`config.mk`:
```
export PLATFORM = asap7
export DESIGN_NAME = default_port_rx
export DESIGN_NICKNAME = d
export VERILOG_FILES = /design/src/rtl/default_port_rx.sv
export SDC_FILE = /design/constraint.sdc
export NUM_CORES = 1
export LEC_CHECK = 0
export ABC_AREA = 1
export ABC_CLOCK_PERIOD_IN_PS = 410
export BUFFER_PORTS_ARGS = -buffer_cell BUFx2_ASAP7_75t_R
export CAP_MARGIN = 20
export CORE_MARGIN = 1.5
export CORE_UTILIZATION = 65
export CORNER = BC
export DETAILED_ROUTE_END_ITERATION = 10
export GPL_TIMING_DRIVEN = 0
export PLACE_DENSITY = 0.85
export SYNTH_ARGS = -nofsm -noshare
export SYNTH_HDL_FRONTEND = slang
export SYNTH_SLANG_ARGS = --single-unit
```
`constraint.sdc`:
```
# times in ps, capacitances in fF
create_clock -name clk -period 410 [get_ports clk]
set_clock_uncertainty 15 [all_clocks]
set_input_delay 61.5 -clock clk [delete_from_list [all_inputs] [get_ports clk]]
set_output_delay 61.5 -clock clk [all_outputs]
set_load 0.5 [all_outputs]
```
`src/rtl/default_port_rx.sv`:
```
// Receive side of an 8-bit producer port: buffers bytes in a small FIFO and
// watches for a source that appears stuck at its tie-off default value.
// Latency 1 cycle push-to-out_data; in_ready drops when the FIFO is full.
module default_port_rx #(
    parameter logic [7:0] DEFAULT_VALUE = 8'd123,
    parameter int         DEPTH         = 4,
    parameter int         STUCK_LIMIT   = 8
) (
    input  logic        clk,
    input  logic        rst,
    input  logic [7:0]  in_data,
    input  logic        in_valid,
    output logic        in_ready,
    output logic [7:0]  out_data,
    output logic        out_valid,
    input  logic        out_ready,
    output logic [15:0] hit_count,
    output logic        stuck,
    input  logic        clear
);

    localparam int AW = (DEPTH > 1) ? $clog2(DEPTH) : 1;
    localparam int CW = $clog2(DEPTH) + 1;

    typedef enum logic [1:0] {
        IDLE  = 2'd0,
        RUN   = 2'd1,
        STUCK = 2'd2
    } mon_state_t;

    logic [7:0]    mem [DEPTH];
    logic [AW-1:0] wr_ptr;
    logic [AW-1:0] rd_ptr;
    logic [AW-1:0] rd_ptr_next;
    logic [CW-1:0] count;
    logic [CW-1:0] count_next;
    logic [CW-1:0] count_after_pop;
    logic [7:0]    out_data_q;
    logic [7:0]    head_next;
    logic          push;
    logic          pop;

    mon_state_t    state_q;
    mon_state_t    state_d;
    logic [7:0]    run_q;
    logic [7:0]    run_d;
    logic [7:0]    run_inc;
    logic [15:0]   hit_q;
    logic [15:0]   hit_d;
    logic          is_hit;

    assign in_ready  = (count != CW'(DEPTH));
    assign out_valid = (count != '0);
    assign push      = in_valid & in_ready;
    assign pop       = out_valid & out_ready;
    assign out_data  = out_data_q;
    assign hit_count = hit_q;
    assign stuck     = (state_q == STUCK);

    // out_data is a register, so the next head is precomputed; when the FIFO
    // is about to drain to zero the incoming byte becomes the head directly.
    always_comb begin
        rd_ptr_next     = rd_ptr + AW'(pop);
        count_after_pop = count - CW'(pop);
        count_next      = count_after_pop + CW'(push);
        head_next       = (count_after_pop == '0) ? in_data : mem[rd_ptr_next];
    end

    always_ff @(posedge clk) begin
        if (rst && push) begin
            mem[wr_ptr] <= in_data;
        end
    end

    always_ff @(posedge clk) begin
        if (!rst) begin
            wr_ptr     <= '0;
            rd_ptr     <= '0;
            count      <= '0;
            out_data_q <= 8'd0;
        end else begin
            if (push) begin
                wr_ptr <= wr_ptr + AW'(1);
            end
            rd_ptr <= rd_ptr_next;
            count  <= count_next;
            if (count_next != '0) begin
                out_data_q <= head_next;
            end
        end
    end

    always_ff @(posedge clk) begin
        if (!rst) begin
            state_q <= IDLE;
            run_q   <= 8'd0;
            hit_q   <= 16'd0;
        end else begin
            state_q <= state_d;
            run_q   <= run_d;
            hit_q   <= hit_d;
        end
    end

    // Monitor only advances on accepted pushes; clear wins over a same-cycle push.
    always_comb begin
        state_d = state_q;
        run_d   = run_q;
        hit_d   = hit_q;
        is_hit  = (in_data == DEFAULT_VALUE);
        run_inc = run_q + 8'd1;
        if (clear) begin
            state_d = IDLE;
            run_d   = 8'd0;
            hit_d   = 16'd0;
        end else if (push) begin
            if (is_hit && (hit_q != 16'hFFFF)) begin
                hit_d = hit_q + 16'd1;
            end
            case (state_q)
                IDLE, RUN: begin
                    if (is_hit) begin
                        run_d   = run_inc;
                        state_d = (run_inc >= 8'(STUCK_LIMIT)) ? STUCK : RUN;
                    end else begin
                        run_d   = 8'd0;
                        state_d = IDLE;
                    end
                end
                STUCK: begin
                    state_d = STUCK;
                end
                default: begin
                    state_d = IDLE;
                    run_d   = 8'd0;
                end
            endcase
        end
    end

endmodule

```
# Yosys cells after proc, flatten, opt, wreduce, memory -nomap -nowiden

Memory sizes are Yosys's and may differ from the RTL's.
Cells that the tools add are included.

Flip-flop bits (word level): 41
Bits in writable memories: 32
Input bits: 13
Output and inout port bits: 27
Word-level logic and storage cells: 42
Memories kept: 1

Memories:

| name | words | bits a word | read ports | clocked after memory_dff | wr ports | RTL line | text |
|---|---|---|---|---|---|---|---|
| mem  | 4     | 8           | 1          | 0                        | 1        | 31       | `logic [7:0] mem [DEPTH];` |

$add $sub $neg: 6
$lt $le $gt $ge: 1
Eq/ne operators: 5
Mux-type cells: 8
Bitwise logic cells: 4
Reductions and logical operators: 10

Operators by type and width:

| kind                                                                                 | number |
|---|---|
| 16-bit by 1-bit adder with 16-bit output (second input constant)                     | 1 |
| 8-bit 2-to-1 mux                                                                     | 2 |
| 16-bit inequality test (second input constant)                                       | 1 |
| 8-bit one-hot mux with 2 select lines                                                | 1 |
| 8-bit by 1-bit adder with 8-bit output (second input constant)                       | 1 |
| 8-bit by 7-bit equality test with 1-bit output (second input constant)               | 1 |
| 8-bit by 4-bit greater-or-equal comparator with 1-bit output (second input constant) | 1 |
| 3-bit nonzero test                                                                   | 2 |
| 2-bit 2-to-1 mux                                                                     | 2 |
| 2-bit one-hot mux with 2 select lines                                                | 1 |
| 2-bit AND reduction                                                                  | 2 |
| 2-bit OR reduction                                                                   | 2 |
| 3-bit by 1-bit adder with 3-bit output                                               | 1 |
| 3-bit logical NOT                                                                    | 1 |
| 3-bit inequality test (second input constant)                                        | 1 |
| 3-bit by 1-bit subtractor with 3-bit output                                          | 1 |
| 2-bit by 1-bit adder with 2-bit output                                               | 1 |
| 2-bit by 1-bit adder with 2-bit output (second input constant)                       | 1 |
| 1-bit bitwise AND                                                                    | 2 |
| 2-bit by 1-bit equality test with 1-bit output (second input constant)               | 1 |
| 2-bit equality test (second input constant)                                          | 1 |
| 1-bit logical AND                                                                    | 2 |
| 2-bit logical NOT                                                                    | 1 |
| 1-bit 2-to-1 mux                                                                     | 2 |
| 1-bit NOT                                                                            | 2 |

# Depth between registers and ports, before layout

Depth in word-level cells: 5
Gate-level depth with buffers: 10
Mapped depth without buffers: 10

# Worst setup path after synthesis

No wires, ideal clock.

Path type: in2reg
Start: input out_ready
End: register out_data_q[0] (netlist: out_data[0])
Library setup time: 15.3 ps
Arrival time: 220.1 ps
Required time: 379.7 ps
Slack: 159.6 ps
Cell stages on the path: 9
Path buffers: 2
Cell sequence: BUFx3 > OAI21x1 > NOR2x2 > BUFx6f > XOR2x2 > OAI21x1 > AOI21x1 > NOR2x1 > NOR2x1

Cells in the longest elaborated chain, start to end: 4
Elaborated cells on any way between the ends: 8
Classes of those cells: add/sub (3); mux (1); bitwise (1); reduce/logical (2); memory (1)

RTL lines:

| what                                                                                                  | RTL line | text |
|---|---|---|
| start: declaration                                                                                    | 16       | `input logic out_ready,` |
| 1-bit bitwise AND (*)                                                                                 | 55       | `assign pop = out_valid & out_ready;` |
| 3-bit by 1-bit subtractor with 3-bit output or 2-bit by 1-bit adder with 2-bit output (tied branches) | 64, 63   |  |
| 3-bit by 1-bit adder with 3-bit output (tied with other cells)                                        | 65       | `count_next = count_after_pop + CW'(push);` |
| 3-bit nonzero test or 8-bit 2-to-1 mux (tied branches)                                                | 87, 66   |  |
| end signal: assignment                                                                                | 88       | `out_data_q <= head_next;` |
| end: declaration                                                                                      | 38       | `logic [7:0] out_data_q;` |

Every way passes the cells marked *; elsewhere a longest branch is shown, timed or not.
A chain may end at the register's enable or synchronous reset.

# Worst setup path after layout

Start: register hit_q[1] (netlist: hit_count[1])
End: register hit_q[9] (netlist: hit_count[9])

Cells in the longest elaborated chain, start to end: 3
Elaborated cells on any way between the ends: 4
Classes of those cells: add/sub (1); eq/ne (1); reduce/logical (2)

RTL lines:

| what                                                                                             | RTL line | text |
|---|---|---|
| start: declaration                                                                               | 48       | `logic [15:0] hit_q;` |
| start signal: assignment                                                                         | 101      | `hit_q <= hit_d;` |
| parallel branches: the longest is 3 deep, another holds 16-bit by 1-bit adder with 16-bit output | -        |  |

Parallel ways; which one is timed is not known.

==> impl_metrics.tcl <==
set metrics [dict create \
    die_width_um 12.8 \
    syn_inst 495 \
    clockBufferDepth 2 \
    max_freq_mhz 3930 \
    cp.arrival_ps 278 \
    grt_max_degree 14 \
    swShare 0.322 \
    gp_congestion 0.560 \
    synth_nets 508 \
    ant_nets 0 \
    drt-m2-wl_um 428 \
    worst_slew_pin_slew_ps 82.0 \
    grt_setup_unrepaired "no" \
    cts_resized 0 \
    cts_sinks 73 \
    critical_path_required_ps 433 \
    synthesis.area_um2 62.6 \
    ir_worst_vdd_uv 5060 \
    cp-start-kind "flip-flop" \
    cp-end-kind "flip-flop" \
    p_leak_uw 0.0426 \
    path_clk_slew_ps 31 \
    synth-async-reset-ratio 0 \
    hold_viol_final 0 \
    syn2layout_area_growth_pct 11.5 \
    viasPerCell 6.54 \
    wl_m3_um 527 \
    maxSlewViolCount 0 \
    post-cts-setup-buffer-count 0 \
    p_comb_frac 0.285 \
    tns_ps 0 \
    p_seq_frac 0.443 \
    yosysWarningCount 1 \
    status "finished clean" \
    antenna_cells 0 \
    setup_viol 0 \
    vias 4044 \
    clkPwrFrac 0.272 \
    postCtsHoldBufs 0 \
    htreeDepth 3 \
    placement.io_buffers 37 \
    postRouteWirelength_mm 1.07 \
    fp.dieH_um 12.8 \
    maxUsedRoutingLayer "M5" \
    power.density_mw_per_mm2 12600 \
    drv_cap 0 \
    ys.flop_type "DFFHQNx1" \
    grt.total_usage 0.0827 \
    drt_first_pass_iters 2 \
    ys_types 32 \
    internal-power_uw 597 \
    drt-initial-drc-count 70 \
    fin_cells 618 \
    crit_type "reg -> reg" \
    grt_pass1_vias 3919 \
    syn_avg_cell_area_um2 0.127 \
    final_area_um2 69.9 \
    grt_pass1_wl_mm 1.80 \
    ys_seq_area_frac 0.340 \
    coreArea_um2 92.4 \
    dp.cells 602 \
    fin_crit_ps 254 \
    cts_tree "done" \
    row_count 35 \
    max_slew_margin 0.744 \
    drc 0 \
    wl_m4_um 87 \
    clk_root_buffer_cell "BUFx2" \
    hold_class "in -> reg" \
    dpl_cell_area_um2 67.4 \
    ys_ff_latch 73 \
    die_area_um2 164 \
    p_switching_uw 284 \
    routedWlPerCell_um 1.72 \
    drive_above_1_share 0.263 \
    grt_overflow 0 \
    worstSkewPairLatency_ps 48 \
    finalCritPeriodShare 0.620 \
    cp_max_fo 10 \
    dp_hpwl_um 809 \
    io_pins 40 \
    cts_buffers 9 \
    initial_core_util 0.678 \
    final_nets 556 \
]
==> flip-flops by register name (all words and copies together), names as in the netlist <==
signal and cells:
mem 32, hit_count 16, out_data 8, run_q 8, count 3, rd_ptr 2, state_q 2, wr_ptr 2
==> power groups by stage <==
| stage | Clock (µW) | Sequential [µW] | Combinational (µW) |
|---|---|---|---|
| 5_1_grt | 251 | 394 | 263 |
| 4_1_cts | 242 | 391 | 252 |
| 2_1_floorplan | 0 | 398 | 219 |
| 6_report | 240 | 390 | 251 |
| 3_5_place_dp | 0 | 401 | 250 |
| 3_3_place_gp | 0 | 401 | 247 |
==> final cells by class <==
type	instances	area (µm²)
multi-input cells	346	36.7
fillers	478	22.5
flip-flops and latches	73	21.3
inverters	58	2.78
repair buffers	37	2.70
clock buffers	14	2.07
well taps	70	2.04
plain buffers	18	1.84
clock inverters	2	0.423
==> cell families (layout without fill, tap and decap cells) <==
logic type | count (synthesis) | count (layout) | share of synthesized area
compound gates | 133 | 133 | 0.230
flops | 73 | 73 | 0.340
simple gates | 197 | 197 | 0.315
xor+xnor | 16 | 16 | 0.0410
buf+inv | 76 | 129 | 0.0738
==> metal layers <==
layer | up-vias | global-route usage
M7 | - | 0
M6 | 0 | 0
M5 | 0 | 0.0182
M4 | 25 | 0.0242
M3 | 178 | 0.170
M2 | 2156 | 0.187
M1 | 1685 | -
==> worst paths after layout <==
path	start	cells after the start	slack, ps	end
max	hit_count[1]	10	156	hit_count[9]
max reg2reg	hit_count[1]	10	156	hit_count[9]
min reg2reg	hit_count[6]	1	25	hit_count[6]
min	in_data[1]	2	18	mem[1][1]
==> placed cells by master, fill, tap and decap left out, types with 2 or more instances in the layout <==
cell type,count
NOR2x1,88
DFFHQNx1,73
BUFx2,54
INVx1,50
OAI21x1,50
NAND2x1,44
AOI21x1,35
AO21x1,33
NAND2x2,15
XOR2x2,15
OA21x2,13
AND2x2,12
AND3x1,11
NOR3x1,8
BUFx3,6
NAND3x1,5
NOR2x2,5
INVx2,4
BUFx6f,3
INVx4,2
AND4x1,2
OR4x2,2
OR4x1,2
OR5x1,2
BUFx12,2
BUFx24,2
==> cells in the mapped netlist, types with 2 or more instances <==
| cell type | n | area (µm²) |
|---|---|---|
| NOR2x1 | 88 | 7.70 |
| DFFHQNx1 | 73 | 21.3 |
| INVx1 | 50 | 2.19 |
| OAI21x1 | 50 | 5.83 |
| NAND2x1 | 44 | 3.85 |
| AOI21x1 | 35 | 4.08 |
| AO21x1 | 33 | 2.89 |
| NAND2x2 | 15 | 2.19 |
| XOR2x2 | 15 | 2.41 |
| OA21x2 | 13 | 1.33 |
| AND2x2 | 12 | 1.05 |
| AND3x1 | 11 | 0.962 |
| NOR3x1 | 8 | 1.28 |
| BUFx2 | 7 | 0.510 |
| BUFx3 | 6 | 0.525 |
| NAND3x1 | 5 | 0.802 |
| NOR2x2 | 5 | 0.729 |
| INVx2 | 4 | 0.233 |
| BUFx6f | 3 | 0.437 |
| AND4x1 | 2 | 0.204 |
| INVx4 | 2 | 0.175 |
| OR4x1 | 2 | 0.204 |
| OR4x2 | 2 | 0.233 |
| OR5x1 | 2 | 0.233 |
==> critical path, cell delays in order (launching register included) <==
cell and delay, ps:
DFFHQNx1 52, NOR2x2 16, NAND2x2 14, NOR2x2 15
NAND2x2 12, NOR2x1 16, NAND2x2 11, OAI21x1 40
BUFx12f 27, OAI21x1 10, AOI21x1 10
==> through the flow <==
step / hold WS [ps] / utilization / setup WS [ps] / total power [µW]
2_1_floorplan: 22.4 / - / 160 / 618
3_3_place_gp: 23.2 / 0.729 / 145 / 648
3_5_place_dp: 24.3 / 0.729 / 144 / 652
4_1_cts: 18.0 / 0.756 / 157 / 884
5_1_grt: 15.7 / 0.756 / 145 / 908
6_report: 18.3 / 0.756 / 156 / 881
(Power assumes the default switching activity.)
